$ cat config.mk
export PLATFORM = ihp-sg13g2
export DESIGN_NAME = fmul_pipe_param
export DESIGN_NICKNAME = d
export VERILOG_FILES = /design/src/rtl/fmul_pipe_param.sv
export SDC_FILE = /design/constraint.sdc
export NUM_CORES = 2
export LEC_CHECK = 0
export BUFFER_PORTS_ARGS = -buffer_cell sg13g2_buf_2
export CAP_MARGIN = 20
export CORE_MARGIN = 24
export CORE_UTILIZATION = 54
export CTS_BUF_LIST = sg13g2_buf_4
export CTS_CLUSTER_SIZE = 6
export DETAILED_ROUTE_END_ITERATION = 16
export PLACE_DENSITY_LB_ADDON = 0.08
export SLEW_MARGIN = 20
export SYNTH_ARGS = -nofsm -noshare
export SYNTH_HDL_FRONTEND = slang
export SYNTH_SLANG_ARGS = --single-unit
$ cat constraint.sdc
create_clock -name clk -period 10.3 [get_ports clk]
set_clock_uncertainty 0.05 [all_clocks]
set_input_delay 1.545 -clock clk [delete_from_list [all_inputs] [get_ports clk]]
set_output_delay 1.545 -clock clk [all_outputs]
set_load 0.02 [all_outputs]
$ cat src/rtl/fmul_pipe_param.sv
// IEEE-754 binary32 multiplier with STAGES-deep pipeline, valid/ready flow control and a sideband tag.
// Define FMUL_PIPE_FLAGS_EN to add the registered flags[3:0] = {invalid, overflow, underflow, inexact} port.

package fmul_pipe_param_pkg;

   typedef enum logic [1:0] {CLS_NUM, CLS_ZERO, CLS_INF, CLS_NAN} cls_e;

   // After unpacking: operand class, raw exponent sum and two 24x12 partial products.
   typedef struct packed {
      logic        sign;
      cls_e        cls;
      logic [9:0]  exp;
      logic [35:0] pp_lo;
      logic [35:0] pp_hi;
   } pp_t;

   typedef struct packed {
      logic        sign;
      cls_e        cls;
      logic [9:0]  exp;
      logic [47:0] prod;
   } prod_t;

   typedef struct packed {
      logic [31:0] c;
`ifdef FMUL_PIPE_FLAGS_EN
      logic [3:0]  flags;
`endif
   } res_t;

   localparam logic [31:0] QNAN = 32'h7FC0_0000;

   function automatic pp_t pp_calc(input logic [31:0] a, input logic [31:0] b);
      pp_t        p;
      logic       za, zb, ia, ib, na, nb;
      logic [23:0] ma, mb;
      // Subnormal operands fall into the zero class.
      za = (a[30:23] == 8'd0);
      zb = (b[30:23] == 8'd0);
      ia = (a[30:23] == 8'hFF) && (a[22:0] == 23'd0);
      ib = (b[30:23] == 8'hFF) && (b[22:0] == 23'd0);
      na = (a[30:23] == 8'hFF) && (a[22:0] != 23'd0);
      nb = (b[30:23] == 8'hFF) && (b[22:0] != 23'd0);
      p.sign = a[31] ^ b[31];
      if (na || nb || (ia && zb) || (ib && za)) p.cls = CLS_NAN;
      else if (ia || ib)                        p.cls = CLS_INF;
      else if (za || zb)                        p.cls = CLS_ZERO;
      else                                      p.cls = CLS_NUM;
      p.exp   = {2'b00, a[30:23]} + {2'b00, b[30:23]} - 10'd127;
      ma      = {1'b1, a[22:0]};
      mb      = {1'b1, b[22:0]};
      p.pp_lo = 36'(ma) * 36'(mb[11:0]);
      p.pp_hi = 36'(ma) * 36'(mb[23:12]);
      return p;
   endfunction

   function automatic prod_t sum_pp(input pp_t p);
      prod_t s;
      s.sign = p.sign;
      s.cls  = p.cls;
      s.exp  = p.exp;
      s.prod = {12'd0, p.pp_lo} + {p.pp_hi, 12'd0};
      return s;
   endfunction

   function automatic res_t round_pack(input prod_t p);
      res_t        r;
      logic [22:0] frac;
      logic        g, rb, st, up;
      logic [24:0] rnd;
      logic [9:0]  e;
      // NOTE: defaulting every output first keeps this logic purely combinational (no latches) wherever it is used.
      r = '0;
      if (p.prod[47]) begin
         frac = p.prod[46:24];
         g    = p.prod[23];
         rb   = p.prod[22];
         st   = |p.prod[21:0];
         e    = p.exp + 10'd1;
      end else begin
         frac = p.prod[45:23];
         g    = p.prod[22];
         rb   = p.prod[21];
         st   = |p.prod[20:0];
         e    = p.exp;
      end
      up  = g & (rb | st | frac[0]);
      rnd = {2'b01, frac} + {24'd0, up};
      if (rnd[24]) e = e + 10'd1;
      case (p.cls)
         CLS_NAN: begin
            r.c = QNAN;
`ifdef FMUL_PIPE_FLAGS_EN
            r.flags = 4'b1000;
`endif
         end
         CLS_INF:  r.c = {p.sign, 8'hFF, 23'd0};
         CLS_ZERO: r.c = {p.sign, 31'd0};
         default: begin
            if ($signed(e) <= 10'sd0) begin
               r.c = {p.sign, 31'd0};
`ifdef FMUL_PIPE_FLAGS_EN
               r.flags = 4'b0011;
`endif
            end else if ($signed(e) >= 10'sd255) begin
               r.c = {p.sign, 8'hFF, 23'd0};
`ifdef FMUL_PIPE_FLAGS_EN
               r.flags = 4'b0101;
`endif
            end else begin
               r.c = {p.sign, e[7:0], (rnd[24] ? rnd[23:1] : rnd[22:0])};
`ifdef FMUL_PIPE_FLAGS_EN
               r.flags = {3'b000, g | rb | st};
`endif
            end
         end
      endcase
      return r;
   endfunction

endpackage

module fmul_pipe_param
   import fmul_pipe_param_pkg::*;
#(
   parameter int STAGES = 3,
   parameter int TAG_W  = 5
) (
   input  logic             clk,
   input  logic             rst,
   input  logic             in_valid,
   output logic             in_ready,
   input  logic [31:0]      a,
   input  logic [31:0]      b,
   input  logic [TAG_W-1:0] in_tag,
   output logic             out_valid,
   input  logic             out_ready,
   output logic [31:0]      c,
   output logic [TAG_W-1:0] out_tag
`ifdef FMUL_PIPE_FLAGS_EN
   ,
   output logic [3:0]       flags
`endif
);

   // Multiply, sum and round each get their own register once there are enough stages.
   localparam int FIRST_RES = (STAGES >= 3) ? 2 : STAGES - 1;
   localparam int NRES      = STAGES - FIRST_RES;

   logic             advance;
   logic [STAGES-1:0] vld_q;
   logic [TAG_W-1:0] tag_q [STAGES];
   pp_t              pp_c;
   res_t             res_d;
   res_t             res_q [NRES];

   assign advance = !out_valid || out_ready;
   assign in_ready = advance;
   assign pp_c     = pp_calc(a, b);

   // NOTE: every pipeline register, data included, is reset so c and out_tag read zero out of reset.
   always_ff @(posedge clk or negedge rst) begin
      if (!rst) begin
         vld_q <= '0;
         for (int i = 0; i < STAGES; i++) tag_q[i] <= '0;
      end else if (advance) begin
         // NOTE: non-blocking updates let every stage sample its predecessor's old value in one pass.
         vld_q[0] <= in_valid;
         tag_q[0] <= in_tag;
         for (int i = 1; i < STAGES; i++) begin
            vld_q[i] <= vld_q[i-1];
            tag_q[i] <= tag_q[i-1];
         end
      end
   end

   if (STAGES == 1) begin : g_front1
      assign res_d = round_pack(sum_pp(pp_c));
   end else if (STAGES == 2) begin : g_front2
      prod_t prod_q;
      always_ff @(posedge clk or negedge rst) begin
         if (!rst)         prod_q <= '0;
         else if (advance) prod_q <= sum_pp(pp_c);
      end
      assign res_d = round_pack(prod_q);
   end else begin : g_front3
      pp_t   pp_q;
      prod_t prod_q;
      always_ff @(posedge clk or negedge rst) begin
         if (!rst) begin
            pp_q   <= '0;
            prod_q <= '0;
         end else if (advance) begin
            pp_q   <= pp_c;
            prod_q <= sum_pp(pp_q);
         end
      end
      assign res_d = round_pack(prod_q);
   end

   always_ff @(posedge clk or negedge rst) begin
      if (!rst) begin
         for (int i = 0; i < NRES; i++) res_q[i] <= '0;
      end else if (advance) begin
         res_q[0] <= res_d;
         for (int i = 1; i < NRES; i++) res_q[i] <= res_q[i-1];
      end
   end

   assign out_valid = vld_q[STAGES-1];
   assign c         = res_q[NRES-1].c;
   assign out_tag   = tag_q[STAGES-1];
`ifdef FMUL_PIPE_FLAGS_EN
   assign flags     = res_q[NRES-1].flags;
`endif

endmodule

==> metrics list <==
- The cell that appears most often on the critical path is sg13g2_buf_1.
* Instance count after placement with tap cells included: 5765
- Filler-free cell count of the finished design: 5818
- The final hold violation count was 0.
* Most common library cell in the layout ignoring fill and taps: sg13g2_nand2_1
* Max frequency: 155 MHz
- Initial antenna violation count: 0
* Post-CTS Setup Inserts: 0
- After synthesis, flip-flops and latches occupy around 14% of the total area.
* Type of destination of the critical path: register
* Cell accounting for the most synthesized area: sg13g2_xnor2_1
* Count of vias placed by the detailed router: 35900
- First-pass iteration count of the detailed router: 7
- Across the whole layout, storage elements account for 9600 sq um.
* CTS Hold Bufs: 0
* H-tree depth: 5
* Clock latency reported for the late side of the worst-skew pair: around 0.44 ns
* Initial Utilization: 54.6%
- First-pass GRT wire length: 213 mm
* Number of fillers in the final layout: 7687
- For this run, the post-layout net count is 5889.
- Normalized max-slew margin: 63.5%
- Most frequent cells in the layout: sg13g2_nand2_1, sg13g2_xnor2_1, sg13g2_o21ai_1
- HPWL after detailed placement: 113 mm
- Summed over all cells, the static leakage comes to 3.76 uW.
- GR Util All Layers: 10.6%
* # rows: 92
- For this run, the slowest stage of the critical path takes 0.21 ns.
- Ports: 112
- The number of cells on the worst reg-to-reg path is 26.
- Area used by multi-input combinational logic: 49300 sq um
* Clock transition at the registers of the reported paths: 0.07 ns
* Number of flip-flops and latches in the synthesized netlist: 196
* Count of inserted antenna diode cells: 0
* Number of max-cap violations: 0
* Cell count after synthesis: 5812
- Nets in the synthesized netlist: 5885
- Worst Max-Slew Pin Slew: 0.914 ns
* Failing checks: max-fanout violations
- Worst Path Required: 10.56 ns
- Relative to the synthesized area, the layout overhead comes to -2.65%.
- The share of synthesized area in the top cell type comes to 15.9%.
- Area of the die: 159000 sq um
* Leading cell types by total area after synthesis: sg13g2_xnor2_1, sg13g2_dfrbpq_1, sg13g2_nand2_1
* Setup TNS after final layout: 0 ns
* Beginning of the worst hold path: vld_q[1]$_DFFE_PN0P_
- Routed wire per std cell: around 23 um
- Number of sinks on the clock net: 196
- The root buffer cell chosen for the clock tree is sg13g2_buf_4.
* TritonCTS Buffers: 49
* Power per cell area: 107 nW/um^2
- Setup repair after global routing missed its margin: false
* Area of the mapped netlist: 66600 sq um
* Reg2Reg Launch Point: g_front3.prod_q[23]$_DFFE_PN0P_
- The critical path is of the primary input to register type.
* WHS Path Cells: 1
- The worst setup path is launched from a primary input.
- The detailed router finished its first iteration with 1894 violations.
* Post-layout minimum cycle time: 6.43 ns
- Hold Path End: vld_q[2]$_DFFE_PN0P_
* Count of distinct cell types in the synthesized netlist: 39
- Placer's final routability congestion estimate: between 0.4 and 0.5
- TAP cells: 0
- Worst supply voltage drop on vdd: 6.90 mV
* Endpoint of the most critical register-to-register path: c[16]$_DFFE_PN0P_
* Post_cts resized: 0
- IO buf count: 111
- Final setup violation count: 0
* Core footprint: 122000 sq um
- Cell with the largest stage delay on the worst path: sg13g2_buf_1
* Data arrival, critical path: 6.70 ns
- Period Utilization, post-route: 62.5%
- Average instance area after synthesis: 11.5 sq um
* Max-fanout violation count: 1
- In the final layout, the share of cells above drive strength 1 is 3.40%.
* Worst min-delay path class: register to register
- The number of global-route vias before repair came to 35400.
- Clock tree from TritonCTS: built
- For this run, the number of Yosys warnings is 1.
- The floorplan step set the die width to 399 um.
- Once layout is complete, the utilization of the core stands at 53.1%.
- Status: finished with violations
- Setup slack of the most critical reg-to-reg path: 6.10 ns
* Max-slew violation count: 0
- Measured along the y axis, the die boundary spans 399 um.
- For this block, the routed nets add up to 134 mm of wire.
* Number of nets with antenna violations after routing: 0
- DRC errors left: 0
* Gr ovfl total: 0
- Pin count of the biggest net entering global routing: 17
- Of all nets on the critical path, the largest fanout is 8.
- In the routed layout, each cell is associated on average with a via count of just over 6.
* Number of buffers on the longest clock path: 3
per-layer routing:
metal   GRT usage (%)  share of wire (%)  wire (um)
Metal5              0                  0          0
Metal4              0                2.5       3310
Metal3           18.8                 48      63900
Metal2           24.2                 50      66800
cell type report:
class                           count  area share (%)
Clock buffer                       49            1.10
Timing Repair Buffer              575            6.75
Inverter                          151            1.27
Clock inverter                      4          0.0336
Sequential cell                   196            14.8
Multi-Input combinational cell   4843            76.0
power by group:
part / internal [uW] / switching (uW)
Sequential: 1570 / 203
Combinational: 1980 / 2840
Clock: 176 / 184
Total: 3720 / 3230
registers in the layout (all words and copies together), names as in the netlist:
register and flops:
c 32, g_front3.pp_q 85, g_front3.prod_q 61, out_tag 5, tag_q 10, vld_q 3
cell usage after synthesis:
library cell and number:
sg13g2_nor4_1 29, sg13g2_dfrbpq_1 196, sg13g2_buf_2 92, sg13g2_a21oi_1 383, sg13g2_nor2b_1 94, sg13g2_nor2_1 444
sg13g2_inv_1 150, sg13g2_buf_8 62, sg13g2_mux4_1 1, sg13g2_a221oi_1 77, sg13g2_a21o_1 96, sg13g2_nor2b_2 1
sg13g2_nor4_2 4, sg13g2_or4_1 3, sg13g2_a21oi_2 13, sg13g2_xnor2_1 730, sg13g2_buf_1 382, sg13g2_nand2_1 945
sg13g2_a22oi_1 141, sg13g2_nand2b_2 2, sg13g2_nand2b_1 144, sg13g2_buf_16 18, sg13g2_o21ai_1 650, sg13g2_xor2_1 251
sg13g2_buf_4 68, sg13g2_and4_1 11, sg13g2_nand3_1 130, sg13g2_or3_1 22, sg13g2_or2_1 155, sg13g2_nor2_2 3
sg13g2_nand2_2 10, sg13g2_nand3b_1 26, sg13g2_nor3_2 4, sg13g2_and3_1 37, sg13g2_and2_1 181, sg13g2_nand4_1 96
sg13g2_mux2_1 74, sg13g2_inv_2 1, sg13g2_nor3_1 86
metrics by stage:
| step | hold slack (ns) | power [uW] | area [sq um] | setup slack, ns |
|---|---|---|---|---|
| floorplan | 0.212 | 5680 | 66600 | 5.04 |
| global route | 0.247 | 7640 | 64800 | 3.47 |
| global placement | 0.221 | 6570 | 64100 | 3.64 |
| CTS | 0.227 | 7010 | 64800 | 3.97 |
| detailed placement | 0.225 | 6630 | 64100 | 3.51 |
| finish | 0.232 | 6950 | 64800 | 3.87 |
how the worst max path moves through the flow:
stage          depth (start not counted)                             to  start  slack (ns)
6_report                              35  g_front3.pp_q[35]$_DFFE_PN0P_   a[7]        3.87
5_1_grt                               35  g_front3.pp_q[33]$_DFFE_PN0P_   a[7]        3.47
4_1_cts                               33  g_front3.pp_q[35]$_DFFE_PN0P_   a[2]        3.97
3_5_place_dp                          33  g_front3.pp_q[35]$_DFFE_PN0P_   a[2]        3.51
3_3_place_gp                          35  g_front3.pp_q[35]$_DFFE_PN0P_   a[7]        3.64
2_1_floorplan                         32  g_front3.pp_q[70]$_DFFE_PN0P_   b[5]        5.04
worst max-delay path, delay by kind of cell:
family                 cells  cell delay, ns
AO/OA/AOI/OAI             16            2.02
XOR/XNOR                   5            0.98
buffers and inverters      9            1.57
AND/OR/NAND/NOR            5            0.57
logic make-up (layout without fill, tap and decap cells):
logic type      Yosys count  in the layout  share of synthesized area (%)
simple gates           2427           2427                           30.4
compound gates         1360           1360                           20.2
xor+xnor                981            981                           21.4
buf+inv                 773            779                           11.6
flops                   196            196                           14.4
mux                      75             75                           2.07
Power figures use the tool's default switching activity.
